<file path="src/rtl/weight_pkg.sv">
// Shared defaults and FSM encoding for the weight fetch controller.
package weight_pkg;

  localparam int unsigned DEPTH_DEF  = 28;
  localparam int unsigned ADDR_W_DEF = 5;
  localparam int unsigned DATA_W_DEF = 16;

  typedef enum logic [1:0] {
    ST_IDLE   = 2'd0,
    ST_RUN    = 2'd1,
    ST_FINISH = 2'd2
  } state_e;

endpackage

</file>
<file path="src/rtl/weight_skid_fifo.sv">
// Two-entry shift FIFO; the head always sits in entry 0 and empty slots read as zero.
module weight_skid_fifo
  import weight_pkg::*;
#(
  parameter int unsigned W = DATA_W_DEF + 1
) (
  input  logic         clk,
  input  logic         rst,
  input  logic         push,
  input  logic         pop,
  input  logic [W-1:0] din,
  output logic [W-1:0] dout,
  output logic [1:0]   occ
);

  logic [W-1:0] mem0_q;
  logic [W-1:0] mem1_q;
  logic [1:0]   occ_q;
  logic         do_push;
  logic         do_pop;

  // A pop on an empty buffer or a push into a full one without a pop is ignored.
  assign do_pop  = pop && (occ_q != 2'd0);
  assign do_push = push && ((occ_q != 2'd2) || do_pop);

  // Storage and occupancy update; simultaneous push and pop keeps occ unchanged.
  always_ff @(posedge clk) begin
    if (rst) begin
      mem0_q <= '0;
      mem1_q <= '0;
      occ_q  <= 2'd0;
    end else begin
      case ({do_push, do_pop})
        2'b10: begin
          if (occ_q == 2'd0) mem0_q <= din;
          else               mem1_q <= din;
          occ_q <= occ_q + 2'd1;
        end
        2'b01: begin
          mem0_q <= mem1_q;
          mem1_q <= '0;
          occ_q  <= occ_q - 2'd1;
        end
        2'b11: begin
          if (occ_q == 2'd2) begin
            mem0_q <= mem1_q;
            mem1_q <= din;
          end else begin
            mem0_q <= din;
          end
        end
        default: ;
      endcase
    end
  end

  assign dout = mem0_q;
  assign occ  = occ_q;

endmodule

</file>
<file path="src/rtl/weight_fetch_ctrl.sv">
// Streams DEPTH weight words from a negedge-read BRAM to a ready/valid consumer.
module weight_fetch_ctrl
  import weight_pkg::*;
#(
  parameter int unsigned DEPTH  = DEPTH_DEF,
  parameter int unsigned ADDR_W = ADDR_W_DEF,
  parameter int unsigned DATA_W = DATA_W_DEF
) (
  input  logic              CLK,
  input  logic              RST,
  input  logic              START,
  output logic [ADDR_W-1:0] BRAM_ADDR,
  output logic              BRAM_EN,
  output logic              BRAM_WE,
  input  logic [DATA_W-1:0] BRAM_DO,
  output logic [DATA_W-1:0] W_DATA,
  output logic              W_VALID,
  input  logic              W_READY,
  output logic              W_LAST,
  output logic              BUSY,
  output logic              DONE
);

  localparam int unsigned CNT_W = ADDR_W + 1;

  state_e            state_q;
  state_e            state_d;
  logic [CNT_W-1:0]  issued_q;
  logic [ADDR_W-1:0] addr_q;
  logic              inflight_q;
  logic              busy_q;
  logic              done_q;
  logic              issue;
  logic              pop;
  logic              is_last;
  logic [1:0]        occ;
  logic [DATA_W:0]   head;

  assign pop     = W_VALID & W_READY;
  assign is_last = (issued_q == CNT_W'(DEPTH - 1));

  // State register; reset wins over any START in the same cycle.
  always_ff @(posedge CLK) begin
    if (RST) state_q <= ST_IDLE;
    else     state_q <= state_d;
  end

  // Next state and read issue; issue depends on this cycle's pop, so it is combinational.
  always_comb begin
    state_d = state_q;
    issue   = 1'b0;
    case (state_q)
      ST_IDLE: begin
        if (START) state_d = ST_RUN;
      end
      ST_RUN: begin
        issue = (issued_q < CNT_W'(DEPTH)) &&
                ((3'(occ) + 3'(inflight_q)) < (3'd2 + 3'(pop)));
        if (pop && W_LAST) state_d = ST_FINISH;
      end
      ST_FINISH: begin
        state_d = ST_IDLE;
      end
      default: begin
        state_d = ST_IDLE;
      end
    endcase
  end

  // Issue counter, held read address, in-flight flag and status outputs.
  always_ff @(posedge CLK) begin
    if (RST) begin
      issued_q   <= '0;
      addr_q     <= '0;
      inflight_q <= 1'b0;
      busy_q     <= 1'b0;
      done_q     <= 1'b0;
    end else begin
      inflight_q <= issue;
      busy_q     <= (state_d != ST_IDLE);
      done_q     <= (state_d == ST_FINISH);
      if (state_q == ST_IDLE && START) issued_q <= '0;
      else if (issue)                  issued_q <= issued_q + CNT_W'(1);
      if (issue) addr_q <= issued_q[ADDR_W-1:0];
    end
  end

  // BRAM data lands at the edge after the issue cycle, tagged with its last flag.
  weight_skid_fifo #(
    .W (DATA_W + 1)
  ) u_fifo (
    .clk  (CLK),
    .rst  (RST),
    .push (issue),
    .pop  (pop),
    .din  ({is_last, BRAM_DO}),
    .dout (head),
    .occ  (occ)
  );

  assign BRAM_EN   = issue;
  assign BRAM_ADDR = issue ? issued_q[ADDR_W-1:0] : addr_q;
  assign BRAM_WE   = 1'b0;
  assign W_VALID   = (occ != 2'd0);
  assign W_DATA    = head[DATA_W-1:0];
  assign W_LAST    = head[DATA_W];
  assign BUSY      = busy_q;
  assign DONE      = done_q;

endmodule

</file>
<file path="config.mk">
export PLATFORM = ihp-sg13g2
export DESIGN_NAME = weight_fetch_ctrl
export DESIGN_NICKNAME = d
export VERILOG_FILES = /design/src/rtl/weight_pkg.sv /design/src/rtl/weight_skid_fifo.sv /design/src/rtl/weight_fetch_ctrl.sv
export SDC_FILE = /design/constraint.sdc
export NUM_CORES = 1
export LEC_CHECK = 0
export ABC_AREA = 0
export BUFFER_PORTS_ARGS = -buffer_cell sg13g2_buf_2
export CORE_MARGIN = 22
export CORE_UTILIZATION = 51
export DETAILED_ROUTE_END_ITERATION = 8
export PLACE_DENSITY_LB_ADDON = 0.05
export SYNTH_ARGS = -nofsm -noshare
export SYNTH_HDL_FRONTEND = slang
export SYNTH_HIERARCHICAL = 1
export SYNTH_SLANG_ARGS = --single-unit
</file>
<file path="constraint.sdc">
create_clock -name CLK -period 1.54 [get_ports CLK]
set_input_delay 0.077 -clock CLK [delete_from_list [all_inputs] [get_ports CLK]]
set_output_delay 0.077 -clock CLK [all_outputs]
set_load 0.01 [all_outputs]
</file>
==> results of run 1 <==
kinds of logic (layout without fill, tap and decap cells):
group / Yosys count / in the layout / synth area share (%)
multiplexers: 4 / 4 / 1.67
AO/OA/AOI/OAI: 87 / 87 / 17.7
other: 3 / 52 / 0.465
AND/OR/NAND/NOR: 97 / 97 / 18.3
XOR/XNOR: 2 / 2 / 0.620
buffers and inverters: 30 / 108 / 7.90
flip-flops: 51 / 51 / 53.4
where the power goes:
part	internal (mW)	total [mW]	switching, mW
Clock	0.225	0.521	0.295
Combinational	0.156	0.360	0.204
Sequential	1.90	1.94	0.0333
stage by stage:
step	utilization, %	hold slack (ps)
after floorplan	-	136
after global placement	60.2	253
after detailed placement	60.2	254
after CTS	62.1	4.39
after global routing	62.8	3.67
final	62.8	12.6
per-layer routing:
metal   up-vias  global-route usage (%)  share of wire, %
Metal5        -                       0                 0
Metal3       25                    9.85                44
Metal1     1196                       -                 -
Metal2      919                    15.7                55
Metal4        0                       0              0.73
worst min-delay path, delay by kind of cell:
kind                   cells  cell delay [ps]
buffers and inverters      1               60
and+or+nand+nor            1               40
AOI/OAI and AO/OA          1               40
synthesized netlist by cell type (4+ instances only):
library cell	count
a21oi_1	22
a22oi_1	17
and2_1	25
buf_1	7
buf_2	4
buf_4	5
dfrbpq_1	51
inv_1	9
nand2_1	19
nand3_1	23
nor2_1	7
nor2b_1	8
nor3_1	6
o21ai_1	46
area by class of cell:
cell class	count	area, sq um	share of cell area [%]
repair buffers	85	793	14.0
multi-input cells	190	1790	31.6
tie cells	52	377	6.66
clock inverters	5	27.2	0.480
flip-flops and latches	51	2500	44.1
clock buffers	9	131	2.30
inverters	9	50.8	0.896
sequential cells by signal, indices dropped and copies added (netlist names):
register	count
addr_q	5
inflight_q	1
state_q	2
issued_q	6
u_fifo/mem1_q	17
BUSY	1
u_fifo/dout	17
u_fifo/occ	2
timing repair:
| item | CTS | global route |
|---|---|---|
| cloned | 0 | 0 |
| resized for setup | 1 | 6 |
| hold buffers | 1 | 1 |
| setup endpoints to repair | 3 | 32 |
| endpoints found under the hold margin | 1 | 1 |
| setup buffers | 0 | 4 |
| pin swaps | 0 | 5 |
final timing paths:
kind / start / end / slack (ps)
max: inflight_q / BRAM_ADDR[1] / 110
max reg2reg: inflight_q / u_fifo/mem1_q[2] / 130
min reg2reg: u_fifo/mem1_q[5] / u_fifo/mem1_q[5] / 290
min: BRAM_DO[0] / u_fifo/mem1_q[0] / 10
==> results.ini, run 1 <==
[run_status]
outcome=finished, final reports clean

[critical_path]
arrival_ps=1350
crit_type=reg2out
crit_buf_inv=3
critPathLaunchType=flip-flop
slowest_stage=nand4_1
crit_family=buffers and inverters
crit_cells=7
cp_common_cell=buf_2
worstPathCellList=nor2b_1, o21ai_1, nand4_1, buf_2, buf_1, mux2_2, buf_2
max_stage_delay_ps=200
end_kind=primary output
crit_fanout=6
r2r_cells=10
required_ps=1460

[worst_hold_path]
min_path_cells=3
hold_class=in2reg

[timing]
drv_fanout=0
fin_skew_ps=5.97
layout_min_cycle_time_ps=1430
worst_slack_ps=110
fmax_mhz=699
setup_viol=0
rsz0062_at_grt=no
drv_slew=0
slew_headroom_pct=87.3
tightest_slew_ps=319
hold_viol=0
tns_ps=0
finalCritPeriodShare_pct=92.9

[global_route]
grt_pass1_vias=2238
antenna_found_initial=0
gr-total-overflow=0
grt_max_degree=9
grt.total_usage_pct=6.21
grt_pass1_wl_um=13600

[route]
dr.first_iter.drc_count=99
metal2_length_um=4700
wire_per_inst_um=21.3
wl_metal4_um=62
firstDrtPassIters=4
routed_wirelength_um=8530
vias=2140
postRouteAntennaNets=0
drc=0
via_per_inst=5.34
wl_metal3_um=3770

[power_and_ir_drop]
power.total_mw=2.82
p_leak_nw=231
power.density_mw_per_mm2=497
peakVddDrop_mv=5.65

[placed_design]
place_ws_ps=13.9
gp_congestion=0.513
io_buffers=45
dpl-instance-area_sq_mm=0.00543
dp_hpwl_um=6740
dp.cells=381

[final_layout]
fillers=500
drive_gt1_share_pct=18.2
syn_to_final_growth_pct=21.1
fin_cells=401
design_area_sq_mm=0.00567
n_antenna_cell=0
most-common-layout-cells=buf_2 (52), dfrbpq_1 (51), tiehi (51)
nets=418
layout_commonest_cell=buf_2

[floorplanning]
die_y_um=140
start_util_pct=51.9
io-pin-count=47
core_sq_mm=0.00903
die_w_um=140
die-area_sq_mm=0.0196
rows=25
tap_cells=0

[clocking]
cts_htree_levels=3
root_buffer=buf_4
clkTransAtPathRegs_ps=50
cts_sinks=51
clk_latency_ps=230
cts_max_path_buffers=2
cts_tree=done
cts_made_buffers=9

[logic_synthesis]
synth_top_area_share_pct=53.4
syn_inst=274
yosysTopAreaCell=dfrbpq_1
ys_seq_elements=51
seq_area_frac_synth_pct=53.4
synth.distinct_cells=30
synth.area.top_cells=dfrbpq_1 (53%), o21ai_1 (8.9%), and2_1 (4.8%)
syn_area_per_cell_sq_um=17.1
syn-cell-area_sq_mm=0.00468
ys.flop_type=dfrbpq_1
synth-warning-count=4

[job]
maxCapViolations=0

Note: power is estimated with default switching activity, not from simulation.
==> inputs of run 2 (changes only) <==
REMOVE_ABC_BUFFERS = 1   (was not set)
SETUP_SLACK_MARGIN = 0.5   (was not set)
==> run 2 against run 1 <==
Count of clock-buffer cells in the layout unchanged; die area unchanged; first-iteration DRC count fell by 24%; fmax up 6.1%; hold slack better by 0.59 ps; critical endpoint is now u_fifo/mem1_q[16].
==> results.ini, run 2 (synthesized netlist as in run 1, its figures left out) <==
[run_status]
outcome=finished, final reports clean

[clocking]
cts_made_buffers=9  ; unchanged
cts_hold_buffers=0  ; -1
cts_sinks=51  ; unchanged
clkTransAtPathRegs_ps=50  ; about the same
cts_max_path_buffers=2  ; unchanged
clk_latency_ps=230  ; about the same
root_buffer=buf_4
cts_htree_levels=3  ; unchanged
cts_tree=done

[final_layout]
syn_to_final_growth_pct=34.9
layout_commonest_cell=buf_2
n_antenna_cell=0  ; unchanged
most-common-layout-cells=buf_2 (57), tiehi (51), dfrbpq_1 (50)
fin_cells=426  ; +6.2%
design_area_sq_mm=0.00632  ; +11%
postLayoutCoreUtil_pct=70.0  ; +7.2 points
drive_gt1_share_pct=27.0  ; +8.8 points
nets=443  ; +6.0%

[route]
dr.first_iter.drc_count=75  ; -24%
wl_metal4_um=120  ; +94%
wl_metal3_um=3930  ; +4.4%
postRouteAntennaNets=0  ; unchanged
routed.top_layer=Metal4
firstDrtPassIters=4  ; unchanged
routed_wirelength_um=9290  ; +8.9%
vias=2249  ; +5.1%
drc=0  ; unchanged
metal2_length_um=5240  ; +11%
wire_per_inst_um=21.8  ; +2.6%
via_per_inst=5.28  ; -1.1%

[critical_path]
crit_fanout=8  ; +2
r2r-start=inflight_q
end_kind=flip-flop
critPathLaunchType=flip-flop
r2r_setup_slack_ps=190  ; +60 ps
crit_start=inflight_q
max_stage_delay_ps=180  ; -20 ps
required_ps=1640  ; +180 ps
arrival_ps=1440  ; +90 ps
crit_family=simple AND/OR/NAND/NOR gates
crit_type=reg2reg
crit_buf_inv=3  ; unchanged
worstPathCellList=nor2b_1, o21ai_1, nand4_1, inv_2, xnor2_1, o21ai_1, buf_8, buf_16, nand3_1, o21ai_1
slowest_stage=dfrbpq_1
cp_common_cell=o21ai_1

[job]
maxCapViolations=0  ; unchanged

[timing]
finalCritPeriodShare_pct=87.5  ; -5.3 points
hold_viol=0  ; unchanged
layout_min_cycle_time_ps=1350  ; -82.4 ps
drv_fanout=0  ; unchanged
rsz0062_at_grt=yes
fin_skew_ps=4.17  ; -1.81 ps
drv_slew=0  ; unchanged
setup_viol=0  ; unchanged
fmax_mhz=742  ; +6.1%
slew_headroom_pct=91.2  ; +3.9 points
tightest_slew_ps=220  ; -98.3 ps

[power_and_ir_drop]
peakVddDrop_mv=5.89  ; +4.2%
power.density_mw_per_mm2=467  ; -6.1%
p_leak_nw=212  ; -8.2%
power.total_mw=2.95  ; +4.6%

[floorplanning]
core_sq_mm=0.00903  ; unchanged
die-area_sq_mm=0.0196  ; unchanged
io-pin-count=47  ; unchanged
rows=25  ; unchanged
start_util_pct=51.9  ; unchanged
die_y_um=140  ; unchanged
die_w_um=140  ; unchanged
tap_cells=0  ; unchanged

[global_route]
grt_pass1_wl_um=14300  ; +5.3%
antenna_found_initial=0  ; unchanged
gr-total-overflow=0  ; unchanged
grt_pass1_vias=2292  ; +2.4%
grt_max_degree=9  ; unchanged
grt.total_usage_pct=6.52  ; +0.31 points

[worst_hold_path]
hold_class=in2reg
hp-start=START

[placed_design]
io_buffers=45  ; unchanged
dp_hpwl_um=6720  ; -0.36%
gp_congestion=0.522  ; +1.7%
dpl-instance-area_sq_mm=0.00541  ; -0.33%
dp.cells=381  ; unchanged

==> run 2: final timing paths <==
path                                          end  cells past startpoint
worst max-delay path            u_fifo/mem1_q[16]                     10
worst min-delay path                  issued_q[1]                      2
worst max register to register  u_fifo/mem1_q[16]                     10
worst min register to register   u_fifo/mem1_q[6]                      2
==> run 2: cell type report <==
cell class                 instances  area (sq um)
clock inverter                     5          27.2
multi-input combinational        190          1850
inverter                           9          50.8
clock buffer                       9           131
sequential                        51          2500
timing repair buffer             110          1380
fill                             435          2710
tie                               52           377
==> run 2: worst reg2reg max path, stage by stage, from the launching register on <==
cell and delay [ps]:
dfrbpq_1 180, nor2b_1 70, o21ai_1 100, nand4_1 170
inv_2 80, xnor2_1 90, o21ai_1 150, buf_8 140
buf_16 80, nand3_1 90, o21ai_1 70
==> run 2: what timing repair did <==
| item | CTS | global route |
|---|---|---|
| setup endpoints to repair | 49 | 54 |
| cloned | 0 | 0 |
| setup buffers | 23 | 8 |
| pin swaps | 46 | 18 |
| resized for setup | 58 | 18 |
| hold endpoints to repair | 0 | 0 |
==> run 2: metrics by stage <==
stage               setup TNS [ps]  setup slack, ps  hold WS (ps)
global route                     0              100          1.85
detailed placement               0              104           250
finish                           0              192          13.2
global placement                 0              119           249
CTS                              0              196          5.77
floorplan                   -20900             -925           130
==> run 2: power by group <==
part           switching (mW)  total [mW]  internal, mW
combinational           0.233       0.486         0.253
clock                   0.300       0.525         0.226
sequential             0.0329        1.94          1.91
total                   0.565        2.95          2.38
==> run 2: routing by layer <==
layer | vias to the layer above | global-route usage, %
Metal1 | 1246 | -
Metal2 | 982 | 16.6
Metal3 | 21 | 10.2
Metal4 | 0 | 0.120
Metal5 | - | 0
==> inputs of run 3 (changes only) <==
SYNTH_HIERARCHICAL = not set   (was 1)
==> run 3 against run 2 <==
Final cell count rose by 8.9%; combinational power shrank 17%; flip-flop and latch count unchanged; critical path type unchanged.
==> results.ini, run 3 <==
[clocking]
cts_sinks=51  ; unchanged
cts_max_path_buffers=2  ; unchanged
cts_hold_buffers=0  ; unchanged
cts_htree_levels=3  ; unchanged
cts_made_buffers=9  ; unchanged
cts_tree=done
clk_latency_ps=240  ; about the same
clkTransAtPathRegs_ps=50  ; about the same
root_buffer=buf_4

[global_route]
gr-total-overflow=0  ; unchanged
antenna_found_initial=0  ; unchanged
grt_pass1_vias=2610  ; +14%
grt_pass1_wl_um=16400  ; +15%
grt.total_usage_pct=7.36  ; +0.84 points
grt_max_degree=9  ; unchanged

[route]
vias=2628  ; +17%
drc=0  ; unchanged
postRouteAntennaNets=0  ; unchanged
firstDrtPassIters=5  ; +1
via_per_inst=5.66  ; +7.3%
dr.first_iter.drc_count=232  ; +210%
wire_per_inst_um=23.6  ; +8.0%
routed_wirelength_um=10900  ; +18%

[logic_synthesis]
syn_area_per_cell_sq_um=16.6  ; -2.8%
synth-warning-count=1  ; -3
yosysTopAreaCell=dfrbpq_1
synth.area.top_cells=dfrbpq_1 (51%), a21o_1 (8.9%), a221oi_1 (5.1%)
synth_commonest_cells=dfrbpq_1 (51), inv_1 (37), a21o_1 (34)
ys_seq_elements=51  ; unchanged
syn-cell-area_sq_mm=0.00487  ; +4.0%
synth_top_area_share_pct=51.3  ; -2.1 points
syn_inst=293  ; +6.9%
synth.distinct_cells=32  ; +6.7%
ys.flop_type=dfrbpq_1
yosysMostFrequentCell=dfrbpq_1
seq_area_frac_synth_pct=51.3  ; -2.1 points

[critical_path]
worstPathCellList=o21ai_1, buf_1, nand3_1, o21ai_1, buf_1, buf_1, buf_1, nand3_1, o21ai_1
r2r_cells=9  ; -1
crit_buf_inv=4  ; +1
arrival_ps=1500  ; +60 ps
crit_family=buffers and inverters
r2r-start=u_fifo.occ[0]
crit_cells=9  ; -1
max_stage_delay_ps=210  ; +30 ps
r2r_end=u_fifo.mem1_q[4]
r2r_setup_slack_ps=160  ; -30 ps
slowest_stage=dfrbpq_2
crit_fanout=4  ; -4
crit_type=reg2reg
cp_common_cell=buf_1
required_ps=1660  ; +20 ps
end_kind=flip-flop
critPathLaunchType=flip-flop

[placed_design]
io_buffers=45  ; unchanged
place_ws_ps=214  ; +111 ps
dp_hpwl_um=7210  ; +7.3%
gp_congestion=0.491  ; -5.9%

[timing]
worst_slack_ps=161  ; -31.0 ps
drv_slew=0  ; unchanged
layout_min_cycle_time_ps=1380  ; +31.0 ps
tightest_slew_ps=259  ; +39.1 ps
rsz0062_at_grt=yes
finalCritPeriodShare_pct=89.5  ; +2.0 points
tns_ps=0  ; unchanged
hold_viol=0  ; unchanged
drv_fanout=0  ; unchanged
setup_viol=0  ; unchanged
slew_headroom_pct=89.7  ; -1.6 points
fin_skew_ps=4.85  ; +0.686 ps
holdWs_ps=38.5  ; +25.3 ps
fmax_mhz=725  ; -2.2%

[power_and_ir_drop]
p_leak_nw=203  ; -4.4%
power.density_mw_per_mm2=423  ; -9.4%
power_frac_clock_pct=18.8  ; +1.0 points
pwr-share-comb_pct=14.3  ; -2.2 points
share_seq_of_total_power_pct=66.9  ; +1.2 points
p_switching_mw=0.520  ; -8.1%
p_int_mw=2.29  ; -3.8%
peakVddDrop_mv=6.58  ; +12%
netSwitchingFraction_pct=18.5  ; -0.70 points

[floorplanning]
rows=25  ; unchanged
die_y_um=142  ; +1.4%
core_sq_mm=0.00921  ; +2.0%
die_w_um=142  ; +1.4%
die-area_sq_mm=0.0201  ; +2.7%
io-pin-count=47  ; unchanged
tap_cells=0  ; unchanged
start_util_pct=52.9  ; +1.0 points

[final_layout]
drive_gt1_share_pct=26.9  ; -0.056 points
syn_to_final_growth_pct=36.5
nets=481  ; +8.6%
layout_commonest_cell=buf_2
most-common-layout-cells=buf_2 (56), tiehi (51), buf_1 (51)
n_antenna_cell=0  ; unchanged

[worst_hold_path]
hp-start=RST
hold_class=in2reg
min_to=inflight_q
min_path_cells=2  ; unchanged

[run_status]
outcome=finished, final reports clean

[job]
maxCapViolations=0  ; unchanged

run 3: cell count changes after synthesis, moves of 5 or more:
cell / previous run / this run
a22oi_1: 17 / 3
nor2_1: 7 / 14
buf_1: 7 / 12
nor3_1: 6 / 21
nand3_1: 23 / 6
inv_1: 9 / 37
and2_1: 25 / 5
a221oi_1: 1 / 17
a21o_1: 0 / 34
o21ai_1: 46 / 7
run 3: how the worst max path moves through the flow:
| stage | from | endpoint |
|---|---|---|
| finish | u_fifo.occ[0] | u_fifo.mem1_q[4] |
| global route | u_fifo.occ[0] | u_fifo.mem1_q[4] |
| CTS | state_q[0] | BRAM_ADDR[3] |
| detailed placement | issued_q[2] | u_fifo.mem1_q[13] |
| global placement | issued_q[5] | u_fifo.dout[8] |
| floorplan | u_fifo.occ[1] | u_fifo.mem1_q[16] |
run 3: cell families after synthesis:
family | share of synthesized area, %
DFF | 51.3
AOI/OAI and AO/OA | 20.0
other | 0.298
and+or+nand+nor | 16.0
xor gates and xnor gates | 1.49
muxes | 1.12
buffers and inverters | 9.76
run 3: timing repair:
| item | 4_1_cts | 5_1_grt |
|---|---|---|
| gates resized for setup | 62 | 23 |
| endpoints found under the setup margin | 52 | 53 |
| pin swaps | 34 | 36 |
| setup buffers | 40 | 14 |
run 3: per-stage QoR:
step,area [sq um],util [%],power [mW],std cells
global placement,5600,60.8,2.18,396
global route,6650,72.2,2.91,464
detailed placement,5600,60.8,2.18,396
floorplan,4970,-,2.06,321
CTS,6390,69.4,2.78,450
finish,6650,72.2,2.81,464
run 3: layout make-up:
| type | instances | area (sq um) |
|---|---|---|
| multi-input cells | 179 | 2010 |
| tie cells | 52 | 377 |
| inverters | 39 | 216 |
| flip-flops and latches | 51 | 2510 |
| repair buffers | 129 | 1370 |
| clock inverters | 5 | 27.2 |
| clock buffers | 9 | 131 |
| fillers | 418 | 2560 |
run 3: layer usage:
metal | wire length, um | part of all wire [%] | global-route usage (%) | up-vias
Metal5 | 28 | 0.26 | 0 | -
Metal4 | 767 | 7.0 | 0.0942 | 4
Metal3 | 4550 | 42 | 11.2 | 144
Metal2 | 5590 | 51 | 19.1 | 1150
Metal1 | - | - | - | 1330
run 3: power groups by stage:
stage	clock network (mW)	logic [mW]	registers, mW
finish	0.528	0.402	1.88
global route	0.585	0.437	1.88
CTS	0.542	0.357	1.88
detailed placement	0	0.277	1.91
global placement	0	0.278	1.91
floorplan	0	0.143	1.91
